--- src/rtl/gen_buffer_scan_ctrl.sv ---
// -----------------------------------------------------------------------------
// gen_buffer_scan_ctrl
//
// Read-side sequencer for the single-port history buffer. A start pulse
// latches the buffer fullness N and walks every stored element through the
// buffer's indexed read port. Each element is returned on a valid/ready
// stream, and o_last marks the final one. Reads give way to upstream adds,
// because the buffer accepts only one request per cycle.
//
// Optional feature macro: GEN_BUFFER_SCAN_NEWEST_FIRST_EN
//   undefined : the i-th read uses index i (oldest first)
//   defined   : the i-th read uses index N-1-i (newest first)
//
// Ports
//   clk, rstn     clock, asynchronous active-low reset
//   sw_rst        synchronous reset, same effect as rstn
//   start         scan request pulse (ignored while busy)
//   buf_fullness  number of elements stored in the buffer
//   buf_add_req   upstream add to the buffer this cycle (has priority)
//   buf_o_data    buffer read data, valid 1 clk after rd_elem_req
//   rd_elem_req   buffer read request
//   rd_elem_idx   buffer read index
//   o_valid, o_data, o_last, i_ready   output element stream
//   busy          scan in progress
//   done          one-cycle pulse when the last element has been accepted
// -----------------------------------------------------------------------------
module gen_buffer_scan_ctrl #(
  parameter  int DATA_W      = 8,
  parameter  int DEPTH       = 100,
  parameter  int SIM_DLY     = 1,
  localparam int DEPTH_W     = $clog2(DEPTH + 1),
  localparam int DEPTH_IDX_W = $clog2(DEPTH)
) (
  input  logic                   clk,
  input  logic                   rstn,
  input  logic                   sw_rst,
  input  logic                   start,
  input  logic [DEPTH_W-1:0]     buf_fullness,
  input  logic                   buf_add_req,
  input  logic [DATA_W-1:0]      buf_o_data,
  output logic                   rd_elem_req,
  output logic [DEPTH_IDX_W-1:0] rd_elem_idx,
  output logic                   o_valid,
  output logic [DATA_W-1:0]      o_data,
  output logic                   o_last,
  input  logic                   i_ready,
  output logic                   busy,
  output logic                   done
);

  // SIM_DLY only models register delay in behavioural simulation. The RTL
  // itself carries no delays, so here the value is only sanity-checked.
  if (SIM_DLY < 0) begin : g_sim_dly_check
    $error("SIM_DLY must be non-negative");
  end

  typedef enum logic [1:0] {IDLE, SCAN, DRAIN} state_t;

  state_t            state;
  logic [DEPTH_W-1:0] n_q;        // elements in this scan
  logic [DEPTH_W-1:0] k_q;        // reads issued
  logic [DEPTH_W-1:0] a_q;        // elements accepted downstream
  logic               done_q;

  // Read return tracking and the 2-entry output FIFO
  logic               rd_vld_p1;  // buf_o_data holds a returning element
  logic [DATA_W-1:0]  fifo_mem [2];
  logic               fifo_wp;
  logic               fifo_rp;
  logic [1:0]         fifo_cnt;

  logic [1:0]         occ;
  logic               head_vld;
  logic [DATA_W-1:0]  head_data;
  logic               pop;
  logic               pop_fifo;
  logic               push;
  logic               last_acc;
  logic [DEPTH_IDX_W-1:0] idx_nxt;

  // ---- p0: read issue ------------------------------------------------------
  // The returning element counts against the FIFO, so at most two elements
  // are ever buffered or in flight. That reservation is why the FIFO cannot
  // overflow.
  assign occ = fifo_cnt + {1'b0, rd_vld_p1};

  assign rd_elem_req = (state == SCAN) && (k_q < n_q) && !buf_add_req &&
                       (occ < 2'd2) && !sw_rst;

  // Only the low index bits matter, so the subtraction is done modulo the
  // index width.
`ifdef GEN_BUFFER_SCAN_NEWEST_FIRST_EN
  assign idx_nxt = n_q[DEPTH_IDX_W-1:0] - DEPTH_IDX_W'(1) - k_q[DEPTH_IDX_W-1:0];
`else
  assign idx_nxt = k_q[DEPTH_IDX_W-1:0];
`endif

  assign rd_elem_idx = rd_elem_req ? idx_nxt : '0;

  // ---- p1: read return / output head -----------------------------------------
  // When the FIFO is empty, the returning element bypasses it straight to the
  // output. This lets the first element appear one cycle after its read.
  assign head_vld  = (fifo_cnt != 2'd0) || rd_vld_p1;
  assign head_data = (fifo_cnt != 2'd0) ? fifo_mem[fifo_rp] : buf_o_data;
  assign pop       = head_vld && i_ready;
  assign pop_fifo  = pop && (fifo_cnt != 2'd0);
  assign push      = rd_vld_p1 && !((fifo_cnt == 2'd0) && pop);
  assign last_acc  = pop && o_last;

  assign o_valid = head_vld;
  assign o_data  = head_vld ? head_data : '0;
  assign o_last  = head_vld && (a_q == n_q - DEPTH_W'(1));
  assign busy    = (state != IDLE);
  assign done    = done_q;

  // Control state
  always_ff @(posedge clk or negedge rstn) begin
    if (!rstn) begin
      state     <= IDLE;
      n_q       <= '0;
      k_q       <= '0;
      a_q       <= '0;
      done_q    <= 1'b0;
      rd_vld_p1 <= 1'b0;
      fifo_wp   <= 1'b0;
      fifo_rp   <= 1'b0;
      fifo_cnt  <= 2'd0;
    end else if (sw_rst) begin
      state     <= IDLE;
      n_q       <= '0;
      k_q       <= '0;
      a_q       <= '0;
      done_q    <= 1'b0;
      rd_vld_p1 <= 1'b0;
      fifo_wp   <= 1'b0;
      fifo_rp   <= 1'b0;
      fifo_cnt  <= 2'd0;
    end else begin
      done_q    <= 1'b0;
      rd_vld_p1 <= rd_elem_req;

      if (push)     fifo_wp <= ~fifo_wp;
      if (pop_fifo) fifo_rp <= ~fifo_rp;
      unique case ({push, pop_fifo})
        2'b10:   fifo_cnt <= fifo_cnt + 2'd1;
        2'b01:   fifo_cnt <= fifo_cnt - 2'd1;
        default: fifo_cnt <= fifo_cnt;
      endcase

      if (pop) a_q <= a_q + DEPTH_W'(1);

      unique case (state)
        IDLE: begin
          if (start) begin
            n_q <= buf_fullness;
            k_q <= '0;
            a_q <= '0;
            if (buf_fullness == '0) done_q <= 1'b1;
            else                    state  <= SCAN;
          end
        end
        SCAN: begin
          if (rd_elem_req) begin
            k_q <= k_q + DEPTH_W'(1);
            if (k_q + DEPTH_W'(1) == n_q) state <= DRAIN;
          end
        end
        DRAIN: begin
          if (last_acc) begin
            done_q <= 1'b1;
            state  <= IDLE;
          end
        end
        default: state <= IDLE;
      endcase
    end
  end

  // ---- p2: FIFO storage (data only, no reset needed) ------------------------
  always_ff @(posedge clk) begin
    if (push) fifo_mem[fifo_wp] <= buf_o_data;
  end

endmodule

--- config.mk ---
export PLATFORM = ihp-sg13g2
export DESIGN_NAME = gen_buffer_scan_ctrl
export DESIGN_NICKNAME = d
export VERILOG_FILES = /design/src/rtl/gen_buffer_scan_ctrl.sv
export SDC_FILE = /design/constraint.sdc
export NUM_CORES = 1
export LEC_CHECK = 0
export BUFFER_PORTS_ARGS = -buffer_cell sg13g2_buf_2
export CAP_MARGIN = 30
export CORE_MARGIN = 25
export CORE_UTILIZATION = 49
export DETAILED_ROUTE_END_ITERATION = 10
export HOLD_SLACK_MARGIN = 0.15
export PLACE_DENSITY_LB_ADDON = 0.08
export SYNTH_ARGS = -nofsm -noshare
export SYNTH_HDL_FRONTEND = slang
export SYNTH_SLANG_ARGS = --single-unit
--- constraint.sdc ---
create_clock -name clk -period 1.7 [get_ports clk]
set_clock_uncertainty 0.05 [all_clocks]
set_input_delay 0.51 -clock clk [delete_from_list [all_inputs] [get_ports clk]]
set_output_delay 0.51 -clock clk [all_outputs]
set_load 0.005 [all_outputs]
==> summary.txt, run 1 <==
critical path launch point = n_q[0]
core area = 10,580 um2
YS warnings = 1
Post-synth top flop = dfrbpq_1
Most Used Layer, Global Route = Metal2
DIE HEIGHT = 154.2 um
sequential cell area fraction in the yosys report = 0.4144
final hold vios = 0
Area growth syn-to-layout = 20.36%
final period utilization = 1.080
Die X = 154.2 um
Critical-path top delay cell = dfrbpq_2
critical-path maximum fanout = 6
gpl congestion = 0.5032
clock sink count = 45
Vias = 2,688
Post-Route WL = 10.64 mm
Yosys top cell area share = 0.4144
Worst-Margin Slew = 0.3547 ns
Critical Path RT = 1.14 ns
number of vias per cell = 5.719
# nets final = 490
Setup CP Type = register to output pin
CTS Root Cell = buf_4
Setup Slack @ Placement = -0.06933 ns
Metal4 usage = 0
# fillers = 582
hpwl dp = 8.290 mm
residual DRC count = 0
Max Cap Viol = 0
GR Util Metal2 = 0.1616
Post-DRT Antenna Nets = 0
top-count cell post-synth = dfrbpq_1
share of cells above drive strength 1 = 0.1809
reg2reg path depth = 7
gr usage total = 0.06274
top cells by area, synth = dfrbpq_1, mux2_1, a21oi_1
largest net degree at the start of global routing = 9
DR WL/cell = 22.63 um
H-tree depth = 3
final hold slack = 0.2702 ns
failing checks = negative setup slack
Synth area leader = dfrbpq_1
CTS Buf Count = 9
Setup crit start kind = register
Pins Over Slew Limit = 0
flop-to-flop setup slack = 0.16 ns
Initial DRC Count = 154
Synth Register Bits = 45
status = complete, but fails checks
IO Count = 41
Hold EP = fifo_mem[0][6]
max-fanout violation count = 0
headroom to the max-slew limit = 0.8585
synthesized instance count = 345
critical path's largest stage delay = 0.22 ns
commonest cells in the netlist = dfrbpq_1, a21oi_1, nand2_1
GR Overflow Total = 0
setup TNS = -1.151 ns
Avg Cell Area, Syn = 15.42 um2
type of the tightest min-delay check = register to register
Pwr Density = 375.7 nW/um2
number of port buffers = 40
Setup crit end kind = output pin
library cells used by synthesis = 37
setup violators final = 9
Final min period = 1.836 ns
fin worst setup slack = -0.1365 ns
R2R Path Start = idx_nxt[2]
Peak Freq = 544.5 MHz
leakage power = 0.2901 uW
first-pass GRT wire length = 17.12 mm
number of global-route vias before repair = 2,708
Pre-antenna DRT Iters = 4
initial antenna violation count = 0
Antenna Cells = 0
capture point of the worst reg-to-reg path = state[0]
Post-Syn Area = 5320 um2
Metal3 usage = 0.09673
Initial Util = 0.5027
hold buffer count at CTS = 0
Skew-Pair Late Insertion Delay = 0.23 ns
RSZ-0062 raised after global routing = yes
die area = 23,780 um2
peak supply drop = 3.627 mV
Most common cell on crit path = mux2_1
CTS tree = done
crit path DAT = 1.28 ns
min-delay src = fifo_mem[0][6]
CP Cell Sequence = buf_8 > or3_1 > mux2_1 > mux2_1 > or4_1 > nor2b_1 > buf_2
worst hold path depth = 1
Well Taps = 0
clk buf depth = 2
Final Core Density = 0.6051
row count = 27
clock slew at reported path FFs = 0.05 ns
==> metrics by stage <==
step | cells | power (uW) | area [um2]
6_report | 470 | 2406 | 6403
5_1_grt | 470 | 2518 | 6403
4_1_cts | 462 | 2406 | 6276
3_5_place_dp | 434 | 1948 | 5953
3_3_place_gp | 434 | 1939 | 5953
2_1_floorplan | 360 | 1849 | 5452
==> routing by layer <==
| metal | wire, um | up-vias |
|---|---|---|
| Metal5 | 0 | - |
| Metal4 | 245 | 0 |
| Metal3 | 4583 | 35 |
| Metal2 | 5809 | 1196 |
| Metal1 | - | 1457 |
==> cells by family (layout without fill, tap and decap cells) <==
| logic type | after synthesis | in the layout | synth area share |
|---|---|---|---|
| AOI/OAI and AO/OA | 67 | 67 | 0.1248 |
| xor gates and xnor gates | 20 | 20 | 0.05457 |
| buffers and inverters | 35 | 145 | 0.06549 |
| DFF | 45 | 45 | 0.4144 |
| muxes | 19 | 19 | 0.06481 |
| other | 1 | 16 | 0.001364 |
| and+or+nand+nor | 158 | 158 | 0.2746 |
==> where the power goes <==
| part | total [uW] | switching, uW | internal, uW |
|---|---|---|---|
| clock network | 444 | 243 | 200 |
| registers | 1600 | 35.2 | 1560 |
| logic | 366 | 172 | 194 |
==> flip-flops by register name (all words and copies together) (netlist names) <==
| register | flops |
|---|---|
| fifo_cnt | 2 |
| done | 1 |
| a_q | 7 |
| fifo_wp | 1 |
| fifo_rp | 1 |
| idx_nxt | 7 |
| rd_vld_p1 | 1 |
| state | 2 |
| fifo_mem | 16 |
| n_q | 7 |
==> worst max-delay path, delay by kind of cell (launching register included) <==
kind	cells	cell delay, ns
simple gates	3	0.41
buf+inv	2	0.18
flops	1	0.22
mux	2	0.23
==> what timing repair did <==
item,CTS,global route
endpoints found under the setup margin,14,17
hold endpoints to repair,0,0
resized for setup,15,14
setup buffers,16,8
pin swaps,8,8
gates cloned,0,0
==> cell usage in the layout, fill, tap and decap left out, types with 5 or more instances in the layout <==
| master | instances |
|---|---|
| nand2b_1 | 10 |
| or4_1 | 5 |
| a22oi_1 | 7 |
| and2_1 | 12 |
| xnor2_1 | 13 |
| nor3_1 | 5 |
| mux2_1 | 19 |
| buf_1 | 64 |
| a21oi_1 | 32 |
| nand3_1 | 18 |
| buf_8 | 6 |
| inv_1 | 19 |
| dfrbpq_1 | 36 |
| nor2_1 | 24 |
| nand2_1 | 29 |
| o21ai_1 | 18 |
| nand4_1 | 5 |
| or3_1 | 6 |
| buf_4 | 11 |
| dfrbpq_2 | 9 |
| buf_2 | 45 |
| a21o_1 | 6 |
| xor2_1 | 7 |
| nor2b_1 | 18 |
| tiehi | 16 |
==> how the worst max path moves through the flow <==
stage	cells past startpoint	to	slack (ns)
2_1_floorplan	6	rd_elem_idx[0]	0.01
3_3_place_gp	7	rd_elem_idx[2]	-0.06
3_5_place_dp	7	rd_elem_idx[0]	-0.07
4_1_cts	8	rd_elem_idx[0]	-0.14
5_1_grt	8	rd_elem_idx[5]	-0.24
6_report	7	o_last	-0.14
==> final cells by class <==
type | instances | area (um2) | area share
inverter | 16 | 87.09 | 0.01360
multi-input combinational | 264 | 2789 | 0.4355
clock buffer | 9 | 130.6 | 0.02040
sequential | 45 | 2221 | 0.3468
timing repair buffer | 117 | 1043 | 0.1629
clock inverter | 3 | 16.33 | 0.002550
tie | 16 | 116.1 | 0.01814
(Power assumes the default switching activity.)
==> run 2, diff against run 1 <==
- CORE_UTILIZATION: 49 -> 30
- PLACE_DENSITY_LB_ADDON: 0.08 -> 0.15
==> run 2 against run 1 <==
  * The run still ends with negative setup slack unresolved
  * Flip-flop and latch count is the same
  * Clock power up 3%
  * Critical path depth is 9 higher
  * Worst hold slack worse by 0.0020 ns
  * First-iteration DRC count fell by 40%
  * Setup slack lost 0.071 ns
  * Critical endpoint is now idx_nxt[1]
==> summary.txt, run 2 (synthesis results as in run 1) <==
status = complete, but fails checks
failing checks = negative setup slack
residual DRC count = 0 (unchanged)
CTS tree = done
logic gate share of total power = 0.158 (+0.006)
Sw Ratio = 0.1937 (+0.006365)
Antenna Cells = 0 (unchanged)
reg2reg path depth = 16 (+9)
Well Taps = 0 (unchanged)
max reg flops = 16 (unchanged)
hold buffer count at CTS = 0 (unchanged)
commonest non-fill, non-tap cell in the layout = buf_1
fin worst setup slack = -0.2070 ns (-0.07053 ns)
leakage power = 0.6823 uW (+140%)
critical path's largest stage delay = 0.28 ns (+0.06 ns)
post-route cell area = 6443 um2 (+0.62%)
R2R Path Start = n_q[1]
DR WL/cell = 24.79 um (+9.5%)
Max Cap Viol = 0 (unchanged)
critical path launch point = n_q[1]
min-delay src = fifo_mem[0][4]
largest net degree at the start of global routing = 9 (unchanged)
sw power = 471.2 uW (+4.5%)
Routed Metal2 length = 6.191 mm (+6.6%)
Area growth syn-to-layout = 21.11%
share of power burned in registers = 0.655 (-0.008)
Post-DP Area = 5993 um2 (+0.67%)
DIE HEIGHT = 183.2 um (+19%)
Critical Path RT = 1.77 ns (+0.63 ns)
max-fanout violation count = 0 (unchanged)
clock group share of total power = 0.188 (+0.004)
CTS Buf Count = 9 (unchanged)
Setup crit start kind = register
Most common cell on crit path = buf_1
Critical Path Stages = 16 (+9)
worst hold path depth = 1 (unchanged)
clock slew at reported path FFs = 0.05 ns (about the same)
gr usage total = 0.04750 (-0.01524)
final hold vios = 0 (unchanged)
Setup crit end kind = register
CTS Root Cell = buf_4
type of the tightest min-delay check = register to register
headroom to the max-slew limit = 0.8550 (-0.003521)
first-pass GRT wire length = 18.20 mm (+6.3%)
Worst Path Buf+Inv = 11 (+9)
crit path DAT = 1.98 ns (+0.70 ns)
Post-Route WL = 11.92 mm (+12%)
WL Metal3 = 5.461 mm (+19%)
Peak Freq = 524.4 MHz (-3.7%)
peak supply drop = 5.335 mV (+47%)
final period utilization = 1.122 (+0.04149)
Setup Slack @ Placement = -0.09596 ns (-0.02663 ns)
RSZ-0062 raised after global routing = yes
Metal4 routed WL = 270 um (+10%)
Vias = 2,776 (+3.3%)
core area = 17,030 um2 (+61%)
critical-path maximum fanout = 6 (unchanged)
H-tree depth = 3 (unchanged)
Initial DRC Count = 92 (-40%)
Pre-antenna DRT Iters = 6 (+2)
clk buf depth = 2 (unchanged)
share of cells above drive strength 1 = 0.1705 (-0.01037)
Post-DRT Antenna Nets = 0 (unchanged)
# fillers = 1,129 (+94%)
Pint = 1960 uW (+0.30%)
final hold slack = 0.2682 ns (-0.002015 ns)
gpl congestion = 0.4943 (-1.8%)
top routing layer used = Metal4
Skew-Pair Late Insertion Delay = 0.23 ns (about the same)
Setup CP Type = register to register
die area = 33,550 um2 (+41%)
CP Cell Sequence = buf_2 > or3_1 > and4_1 > buf_1 > buf_1 > buf_1 > buf_1 > buf_1 > buf_1 > buf_1 > buf_1 > buf_1 > buf_1 > or4_1 > a21oi_1 > a21o_1
setup violators final = 13 (+4)
# nets final = 501 (+2.2%)
Pwr Density = 377.5 nW/um2 (+0.48%)
Die X = 183.2 um (+19%)
CP delay by family, top = buffers and inverters
number of vias per cell = 5.771 (+0.91%)
IO Count = 41 (unchanged)
GR Overflow Total = 0 (unchanged)
Biggest register = fifo_mem
Initial Util = 0.3124 (-0.1903)
number of port buffers = 40 (unchanged)
Final min period = 1.907 ns (+0.07053 ns)
setup TNS = -2.405 ns (-1.254 ns)
initial antenna violation count = 0 (unchanged)
row count = 34 (+26%)
Worst-Margin Slew = 0.3636 ns (+0.008830 ns)
Pins Over Slew Limit = 0 (unchanged)
hpwl dp = 9.063 mm (+9.3%)
leading cell types in the layout, fill and taps excluded = buf_1, buf_2, dfrbpq_1, a21oi_1, nand2_1
Critical-path top delay cell = or4_1
clock sink count = 45 (unchanged)
number of global-route vias before repair = 2,819 (+4.1%)
-- run 2: what timing repair did --
action / 4_1_cts / 5_1_grt
gates resized for setup: 9 / 13
setup buffers: 6 / 24
pin swaps: 7 / 10
endpoints found under the setup margin: 15 / 19
-- run 2: path summary, 6_finish.rpt --
check / endpoint / slack [ns]
worst max-delay path: idx_nxt[1] / -0.21
worst min-delay path: fifo_mem[0][4] / 0.27
worst max register to register: idx_nxt[1] / -0.21
worst min register to register: fifo_mem[0][4] / 0.27
max in group asynchronous: idx_nxt[3] / 0.84
min in group asynchronous: a_q[1] / 0.46
-- run 2: power by group through the flow --
stage | logic (uW) | clock network (uW) | registers, uW
2_1_floorplan | 246 | 0 | 1600
3_3_place_gp | 342 | 0 | 1610
3_5_place_dp | 345 | 0 | 1610
4_1_cts | 356 | 472 | 1590
5_1_grt | 425 | 516 | 1600
6_report | 383 | 457 | 1590
-- run 2: area by class of cell --
| type | count | area, um2 | share of cell area |
|---|---|---|---|
| clock buffers | 9 | 130.6 | 0.02028 |
| tie cells | 16 | 116.1 | 0.01802 |
| multi-input cells | 264 | 2774 | 0.4306 |
| inverters | 16 | 87.09 | 0.01352 |
| clock inverters | 3 | 16.33 | 0.002534 |
| repair buffers | 128 | 1103 | 0.1712 |
| flip-flops and latches | 45 | 2215 | 0.3438 |
-- run 2: stage by stage --
stage,cells,power (uW),utilization
4_1_cts,457,2420,0.3657
3_3_place_gp,439,1950,0.3520
5_1_grt,481,2538,0.3784
3_5_place_dp,439,1955,0.3520
2_1_floorplan,360,1849,-
6_report,481,2432,0.3784
-- run 2: metal layers --
| layer | global-route usage | vias to the layer above |
|---|---|---|
| Metal1 | - | 1472 |
| Metal2 | 0.1115 | 1246 |
| Metal4 | 0 | 0 |
| Metal5 | 0 | - |
| Metal3 | 0.08147 | 58 |
